`src/rtl/periph_bus.sv`:
```
// periph_bus: single-master bus bridge with address decode, per-slave select,
// completion/timeout tracking and a one-cycle response pulse.
module periph_bus #(
  parameter int NUM_SLAVES = 4,
  parameter int ADDR_W = 32,
  parameter int DATA_W = 32,
  parameter int TIMEOUT = 16,
  parameter logic [NUM_SLAVES*ADDR_W-1:0] SLAVE_BASE = {32'h0003_0000, 32'h0002_0000, 32'h0001_0000, 32'h0000_0000},
  parameter logic [NUM_SLAVES*ADDR_W-1:0] SLAVE_MASK = {NUM_SLAVES{32'hFFFF_0000}}
) (
  input  logic                         CLK_CPU,
  input  logic                         resetp,
  input  logic                         m_en,
  input  logic                         m_we,
  input  logic [1:0]                   m_size,
  input  logic [ADDR_W-1:0]            m_addr,
  input  logic [DATA_W-1:0]            m_wdata,
  output logic [DATA_W-1:0]            m_rdata,
  output logic                         m_rvalid,
  output logic                         m_wready,
  output logic                         m_err,
  output logic                         m_busy,
  output logic [NUM_SLAVES-1:0]        s_en,
  output logic                         s_we,
  output logic [1:0]                   s_size,
  output logic [ADDR_W-1:0]            s_addr,
  output logic [DATA_W-1:0]            s_wdata,
  input  logic [NUM_SLAVES*DATA_W-1:0] s_rdata,
  input  logic [NUM_SLAVES-1:0]        s_done
);
  localparam int SW = NUM_SLAVES > 1 ? $clog2(NUM_SLAVES) : 1;
  typedef enum logic [1:0] {IDLE, ACCESS, RESP} state_t;
  state_t r_state, w_next;
  logic [SW-1:0] r_sel, w_idx;
  logic w_hit, w_done, w_tout;
  logic [7:0] r_cnt;
  logic r_err;
  logic [DATA_W-1:0] r_rdata;
  // Scan from the top down so the lowest matching index is the last to win.
  always_comb begin
    w_hit = 1'b0;
    w_idx = '0;
    for (int i = NUM_SLAVES - 1; i >= 0; i--)
      if ((m_addr & SLAVE_MASK[i*ADDR_W +: ADDR_W]) == SLAVE_BASE[i*ADDR_W +: ADDR_W]) begin
        w_hit = 1'b1;
        w_idx = SW'(i);
      end
  end
  assign w_done = s_done[r_sel];
  assign w_tout = r_cnt == 8'(TIMEOUT - 1);
  always_comb begin
    w_next = r_state == IDLE   ? (m_en ? (w_hit ? ACCESS : RESP) : IDLE)
           : r_state == ACCESS ? ((w_done || w_tout) ? RESP : ACCESS)
           : IDLE;
  end
  always_ff @(posedge CLK_CPU or posedge resetp)
    if (resetp) r_state <= IDLE;
    else r_state <= w_next;
  always_ff @(posedge CLK_CPU or posedge resetp) begin
    if (resetp) begin
      r_sel <= '0;
      r_cnt <= '0;
      r_err <= 1'b0;
      r_rdata <= '0;
      s_we <= 1'b0;
      s_size <= '0;
      s_addr <= '0;
      s_wdata <= '0;
    end else if (r_state == IDLE) begin
      if (m_en && w_hit) begin
        r_sel <= w_idx;
        r_cnt <= '0;
        r_err <= 1'b0;
        r_rdata <= '0;
        s_we <= m_we;
        s_size <= m_size;
        s_addr <= m_addr;
        s_wdata <= m_wdata;
      end else if (m_en) begin
        r_err <= 1'b1;
        r_rdata <= '0;
      end
    end else if (r_state == ACCESS) begin
      r_cnt <= r_cnt + 8'd1;
      if (w_done) begin
        r_err <= 1'b0;
        r_rdata <= s_we ? '0 : s_rdata[r_sel*DATA_W +: DATA_W];
      end else if (w_tout) begin
        r_err <= 1'b1;
        r_rdata <= '0;
      end
    end
  end
  assign m_busy = r_state != IDLE;
  assign s_en = (r_state == ACCESS) ? (NUM_SLAVES'(1) << r_sel) : '0;
  assign m_rvalid = r_state == RESP && !r_err && !s_we;
  assign m_wready = r_state == RESP && !r_err && s_we;
  assign m_err = r_state == RESP && r_err;
  assign m_rdata = m_rvalid ? r_rdata : '0;
endmodule

```
`config.mk`:
```
export PLATFORM = ihp-sg13g2
export DESIGN_NAME = periph_bus
export DESIGN_NICKNAME = d
export VERILOG_FILES = /design/src/rtl/periph_bus.sv
export SDC_FILE = /design/constraint.sdc
export NUM_CORES = 1
export LEC_CHECK = 0
export ABC_AREA = 1
export BUFFER_PORTS_ARGS = -buffer_cell sg13g2_buf_2
export CELL_PAD_IN_SITES_DETAIL_PLACEMENT = 0
export CELL_PAD_IN_SITES_GLOBAL_PLACEMENT = 1
export CORE_ASPECT_RATIO = 0.7
export CORE_MARGIN = 18
export CORE_UTILIZATION = 25
export DETAILED_ROUTE_END_ITERATION = 10
export PLACE_DENSITY = 0.64
export SYNTH_ARGS = -nofsm -noshare
export SYNTH_HDL_FRONTEND = slang
export SYNTH_SLANG_ARGS = --single-unit
```
`constraint.sdc`:
```
create_clock -name CLK_CPU -period 2.29 [get_ports CLK_CPU]
set_input_delay 0.1145 -clock CLK_CPU [delete_from_list [all_inputs] [get_ports CLK_CPU]]
set_output_delay 0.1145 -clock CLK_CPU [all_outputs]
set_load 0.05 [all_outputs]
```
==> results.md, run 1 <==
* Synth-to-Final Area Change at 42.0%
* 1st-pass router iterations at 4
* Synthesized instance count at 604
* Die area at 0.0582 mm²
* Vias per std cell at 5.43
* Max-fanout violation count at 1
* Hold WC Path Type: primary input to flip-flop
* Synthesized flop and latch total at around 110
* Ratio of cells with drive above 1 in the final layout at ~37%
* Peak supply drop at 6.89 mV
* Leakage power total at 1770 nW
* Leading post-synthesis cells by instance count: 112 x sg13g2_dfrbpq_1, 94 x sg13g2_nand2_1, 83 x sg13g2_nor2b_1
* Total clock sinks at 112
* Setup repair after global routing missed its margin: no
* Critical-path maximum fanout at 8
* First-pass GRT wire length at 46500 µm
* Source-to-sink clock delay at the later pin of the worst-skew pair at 0.30 ns
* Area fraction of the dominant cell type after synthesis at 52.3%
* Final hold violations at 0
* Number of tap cells added at floorplan at 0
* Clock edge transition at the registers on the reported setup and hold paths at around 0.030 ns
* Total congestion overflow after global routing at 0
* Tot GR Track Use at 7.33%
* Half-perimeter wire length after placement at 26900 µm
* Remaining routing DRC violations at 0
* Total detailed-routing wirelength at 33100 µm
* Die width at between 200 and 300 µm
* Final Max Tran Viols at 0
* Worst-case clock buffer depth at 2
* Worst slew margin at between 80 and 90%
* CTS tree: done
* Most frequently used flop master after synthesis: sg13g2_dfrbpq_1
* Detail Route Antenna Nets at 0
* Yosys top cell by area: sg13g2_dfrbpq_1
* Post-layout minimum cycle time at roughly 1.7 ns
* Top area cells in the synthesized netlist: sg13g2_dfrbpq_1 52%, sg13g2_mux2_1 8.7%, sg13g2_nor2b_1 7.2%, sg13g2_a22oi_1 6.6%, sg13g2_nand2_1 6.5%
* Antenna violations before repair at 0
* Dominant cell by count in the synthesized netlist: sg13g2_dfrbpq_1
* Setup crit end kind: output pin
* Outcome: finished, violations left
* Effective utilization at floorplan at between 20% and 30%
* Count of cell types in the netlist at 24
* Total number of nets in the final design at roughly 1200
* Clk root buf: sg13g2_buf_8
* Synthesized netlist net count at 806
* Number of synthesis warnings at 1
* Routability congestion estimate at 0.610
* Floorplan die height at between 200 and 250 µm
* Maximum number of pins on one net before global-route repair at 17
* Floorplan Core Area at slightly above 0.04 mm²
* Worst slack, placed at 0.687 ns
* Sequential element share of the synthesized area at 52.3%
* Slew @ Worst Pin at 0.337 ns
* Via Count at 5503
* Startpoint type of the worst setup path: flip-flop
* Worst reg-to-reg setup slack at 0.68 ns
* Total setup violations reported at the end of the flow at 0
* Mapped Avg Cell Area at roughly 17 µm²
* Total negative slack at 0 ns
* Failing checks: fanout limit
* Port buffer count at approximately 310
* Data required time of the worst path at 2.18 ns
* Final period utilization at 73.3%
* Ant. Diodes at 0
* Standard-cell rows at 45
* Setup clock skew after layout at 0.00314 ns
* WS Path Type: flip-flop to output pin
* Arrival time at the worst endpoint at 1.56 ns
* Power density over the cells at 305 mW/mm²
* Cell area after synthesis at 0.0105 mm²
* Number of maximum-capacitance violations at 0
* Via count of the first global-routing pass at 6199
* Highest achievable clock rate at 596 MHz
* Detailed router's first-iteration violation count at 127
* I/O pin count at 309
* Fin worst setup slack at 0.611 ns
* Maximum level of the CTS H-tree at 4
* Wirelength per Cell at 32.6 µm
* Number of clock buffers inserted by TritonCTS at 17
* Post-cts gate resize count at 0
==> critical path: stages, from the launching register on <==
cell and delay [ns]:
sg13g2_dfrbpq_1 0.23, sg13g2_inv_1 0.06, sg13g2_nor4_1 0.20, sg13g2_inv_1 0.25, sg13g2_buf_1 0.21, sg13g2_nor2b_1 0.14
sg13g2_buf_2 0.18
==> placed cells by master, fill, tap and decap left out <==
cell type / synthesis / final
sg13g2_nor3_2: 1 / 1
sg13g2_buf_1: 12 / 71
sg13g2_and3_1: 1 / 1
sg13g2_nand2_1: 94 / 94
sg13g2_nand3_1: 41 / 41
sg13g2_mux2_1: 50 / 50
sg13g2_a21oi_1: 6 / 6
sg13g2_nor2b_1: 83 / 83
sg13g2_buf_16: 0 / 16
sg13g2_nor3_1: 2 / 2
sg13g2_inv_4: 1 / 1
sg13g2_inv_1: 23 / 23
sg13g2_nor2_1: 20 / 20
sg13g2_nor2_2: 6 / 6
sg13g2_nand2b_1: 4 / 4
sg13g2_inv_2: 3 / 3
sg13g2_dfrbpq_1: 112 / 112
sg13g2_o21ai_1: 12 / 12
sg13g2_nor4_1: 2 / 2
sg13g2_dlygate4sd3_1: 0 / 52
sg13g2_nand2_2: 38 / 38
sg13g2_a22oi_1: 64 / 64
sg13g2_buf_8: 11 / 1
sg13g2_buf_2: 13 / 310
sg13g2_nand3b_1: 1 / 1
==> flip-flops by register name (all words and copies together) (netlist names) <==
name	flops
r_rdata	32
s_addr	32
s_wdata	32
r_cnt	8
r_sel	2
r_state	2
s_size	2
r_err	1
s_we	1
==> final cells by class <==
type / count / area [µm²]
Fill cell: 2674 / 26700
Sequential cell: 112 / 5490
Inverter: 27 / 158
Timing Repair Buffer: 433 / 4180
Multi-Input combinational cell: 425 / 4320
Clock buffer: 17 / 749
==> worst paths after layout <==
check	start	to	depth (start not counted)
min in group asynchronous	resetp	s_addr[5]	2
hold reg to reg	s_addr[21]	s_addr[21]	1
hold / removal	m_addr[16]	s_addr[16]	3
max in group asynchronous	resetp	s_wdata[0]	5
setup / recovery	r_state[1]	m_rdata[30]	6
setup reg to reg	r_sel[1]	r_rdata[28]	9
==> where the power goes <==
part	internal, mW	switching [mW]
Clock	1.05	0.562
Combinational	0.173	0.120
Sequential	2.63	0.00295
==> stage by stage <==
stage	instances	util [%]	power (mW)	hold WS, ns	area (µm²)
CTS	1014	35.8	4.58	0.00512	14900
global placement	945	32.0	2.90	0.265	13300
floorplan	604	-	2.76	0.214	10500
global route	1014	35.8	4.66	0.0281	14900
finish	1014	35.8	4.54	0.0455	14900
detailed placement	945	32.0	2.90	0.267	13300
==> repair_timing <==
action	4_1_cts	5_1_grt
hold buffers	52	0
setup buffers	0	0
hold endpoints to repair	52	0
==> per-layer routing <==
metal | GRT usage [%] | up-vias | share of wire, % | wire length [µm]
Metal4 | 0 | 0 | 0.29 | 95
Metal3 | 14.3 | 21 | 53 | 17700
Metal5 | 0 | - | 0 | 0
Metal1 | - | 2951 | - | -
Metal2 | 14.9 | 2531 | 46 | 15300
==> logic make-up (layout without fill, tap and decap cells) <==
group,after synthesis,count (layout),synth area share [%]
AND/OR/NAND/NOR,293,293,24.3
AO/OA/AOI/OAI,82,82,8.18
multiplexers,50,50,8.66
buffers and inverters,67,477,6.49
flip-flops,112,112,52.3
(Power assumes the default switching activity.)
==> run 2, diff against run 1 <==
- PLACE_DENSITY: 0.64 -> 0.61
- clock period: 2.29 -> 1.8 ns (I/O delays scaled with it)
==> run 2 against run 1 <==
Compared with the run above:
- the flow still finishes with violations (fanout limit)
- flip-flop and latch count unchanged
- register-to-register slack worse by 0.35 ns
- worst setup slack worse by 0.38 ns
- global-route usage down 0.12 points
- highest routed layer unchanged
- non-clock buffer count up 5
- combinational power up 28%
- clock skew up 0.013 ns
- die area unchanged
==> results.md, run 2 (synthesis gave the netlist of run 1 again) <==
* Outcome: finished, violations left
* Failing checks: fanout limit
* Detail Route Antenna Nets at 0
* Maximum level of the CTS H-tree at 4
* Cell type group with the largest total delay on the critical path: buffers and inverters
* Remaining routing DRC violations at 0
* Total clock sinks at about 110
* Setup clock skew after layout at 0.0163 ns
* Vias per std cell at approximately 5.4
* Post-CTS Repair Setup Buffers at 0
* Effective utilization at floorplan at between 20% and 30%
* Hold path startpoint: m_addr[16]
* Clk root buf: sg13g2_buf_8
* Die area at 0.0582 mm²
* Fill count at between 2000 and 3000
* Most frequent cells in the layout: 313 x sg13g2_buf_2, 112 x sg13g2_dfrbpq_1, 94 x sg13g2_nand2_1
* Final hold violations at 0
* Number of tap cells added at floorplan at 0
* Maximum number of pins on one net before global-route repair at 17
* Standard-cell rows at 45
* Reg-to-Reg Start: r_sel[1]
* Worst reg-to-reg setup slack at 0.33 ns
* Delay of the slowest cell on the worst path at 0.23 ns
* Worst hold margin at roughly 0.00095 ns
* I/O pin count at 309
* Worst min-delay path endpoint: s_addr[16]
* CTS tree: done
* Worst Hold Depth at 3
* Worst-case clock buffer depth at 2
* Startpoint type of the worst setup path: flip-flop
* Ant. Diodes at 0
* Source-to-sink clock delay at the later pin of the worst-skew pair at 0.31 ns
* Data required time of the worst path at 1.71 ns
* End of the worst register-to-register path: r_rdata[27]
* Half-perimeter wire length after placement at about 27000 µm
* Final period utilization at between 80% and 90%
* Final standard cell count with taps included and fillers excluded at 1019
* Critical path cell sequence: inv_1 > nor4_2 > inv_2 > buf_2 > buf_1 > nor2b_1 > buf_2
* Most common cell after layout, fill and taps aside: sg13g2_buf_2
* Total congestion overflow after global routing at 0
* Via Count at 5536
* Arrival time at the worst endpoint at roughly 1.5 ns
* Hold WC Path Type: primary input to flip-flop
* Total number of nets in the final design at ~1200
* Critical-path maximum fanout at 8
* Floorplan Core Area at roughly 0.042 mm²
* Post-layout minimum cycle time at 1.57 ns
* Detailed router's first-iteration violation count at between 150 and 200
* Number of clock buffers inserted by TritonCTS at 17
* Setup repair after global routing missed its margin: no
* First-pass GRT wire length at 46300 µm
* Cell with the largest stage delay on the worst path: sg13g2_dfrbpq_1
* Leakage power total at 1760 nW
* Total negative slack at 0 ns
* Dominant cell type by count on the critical path: sg13g2_buf_2
* Antenna violations before repair at 0
* Final Max Tran Viols at 0
* Cell total after placement at 950
* Highest achievable clock rate at 637 MHz
* Max-fanout violation count at 1
* 1st-pass router iterations at 4
* Total detailed-routing wirelength at 32700 µm
* Worst slew margin at 86.0%
* Largest registers: r_rdata x32, s_addr x32, s_wdata x32
* Power density over the cells at 383 mW/mm²
* Ratio of cells with drive above 1 in the final layout at about two fifths
* Routability congestion estimate at 0.636
* Die width at 281 µm
* WS Path Type: flip-flop to output pin
* Via count of the first global-routing pass at 6283
* Number of maximum-capacitance violations at 0
* Non-Filler Cell Area, Final at between 0.015 and 0.02 mm²
* Depth of the most critical reg-to-reg path at 10
* Wirelength per Cell at approximately 32 µm
* Clock edge transition at the registers on the reported setup and hold paths at around 0.030 ns
* Buf+Inv Stages, Crit Path at 5
* Peak supply drop at between 6 and 7 mV
* Floorplan die height at 207 µm
* Placement-stage cell area at 0.0135 mm²
* Total setup violations reported at the end of the flow at 0
* Synth-to-Final Area Change at 43.9%
* Setup crit end kind: output pin
* Port buffer count at 308
* Slew @ Worst Pin at 0.351 ns
* Tot GR Track Use at approximately 7.2%
[run 2: cell count changes in the layout (fill, tap and decap cells not counted), sizes merged]
cell | before | now
buf | 398 | 403
[run 2: stage by stage]
step | setup slack (ns) | power [mW] | utilization [%]
CTS | 0.0443 | 5.84 | 36.3
finish | 0.230 | 5.77 | 36.3
floorplan | 0.287 | 3.50 | -
global placement | 0.297 | 3.69 | 32.4
detailed placement | 0.323 | 3.69 | 32.4
global route | 0.0188 | 5.94 | 36.3
[run 2: layer usage]
layer / GRT usage, % / up-vias / wire, µm
Metal5: 0 / - / 0
Metal4: 0 / 0 / 118
Metal3: 14.0 / 23 / 17400
Metal2: 14.9 / 2561 / 15100
Metal1: - / 2952 / -
[run 2: layout make-up]
class / count / area [µm²] / area share (%)
sequential: 112 / 5490 / 36.4
clock buffer: 17 / 749 / 4.97
multi-input combinational: 425 / 4330 / 28.7
timing repair buffer: 438 / 4360 / 28.9
inverter: 27 / 161 / 1.07
[run 2: what timing repair did]
item / in CTS / in global routing
hold buffers: 52 / 0
resized for setup: 0 / 1
endpoints found under the hold margin: 52 / 0
endpoints found under the setup margin: 0 / 8
[run 2: worst min-delay path, stage by stage]
cell,delay [ns]
sg13g2_buf_2,0.06
sg13g2_nand2_1,0.06
sg13g2_o21ai_1,0.05
[run 2: where the power goes]
part / internal [mW] / switching, mW / total [mW]
logic: 0.224 / 0.151 / 0.375
clock network: 1.33 / 0.711 / 2.04
registers: 3.35 / 0.00457 / 3.35
total: 4.90 / 0.867 / 5.77
[run 2: worst max-delay path by stage]
| stage | startpoint | cells past startpoint | to | slack, ns |
|---|---|---|---|---|
| floorplan | s_we | 4 | m_rdata[0] | 0.29 |
| global placement | r_sel[1] | 10 | r_rdata[27] | 0.30 |
| detailed placement | m_addr[28] | 8 | s_addr[1] | 0.32 |
| CTS | s_we | 6 | m_rdata[11] | 0.04 |
| global route | s_we | 6 | m_rdata[11] | 0.02 |
| finish | r_state[1] | 7 | m_rdata[20] | 0.23 |
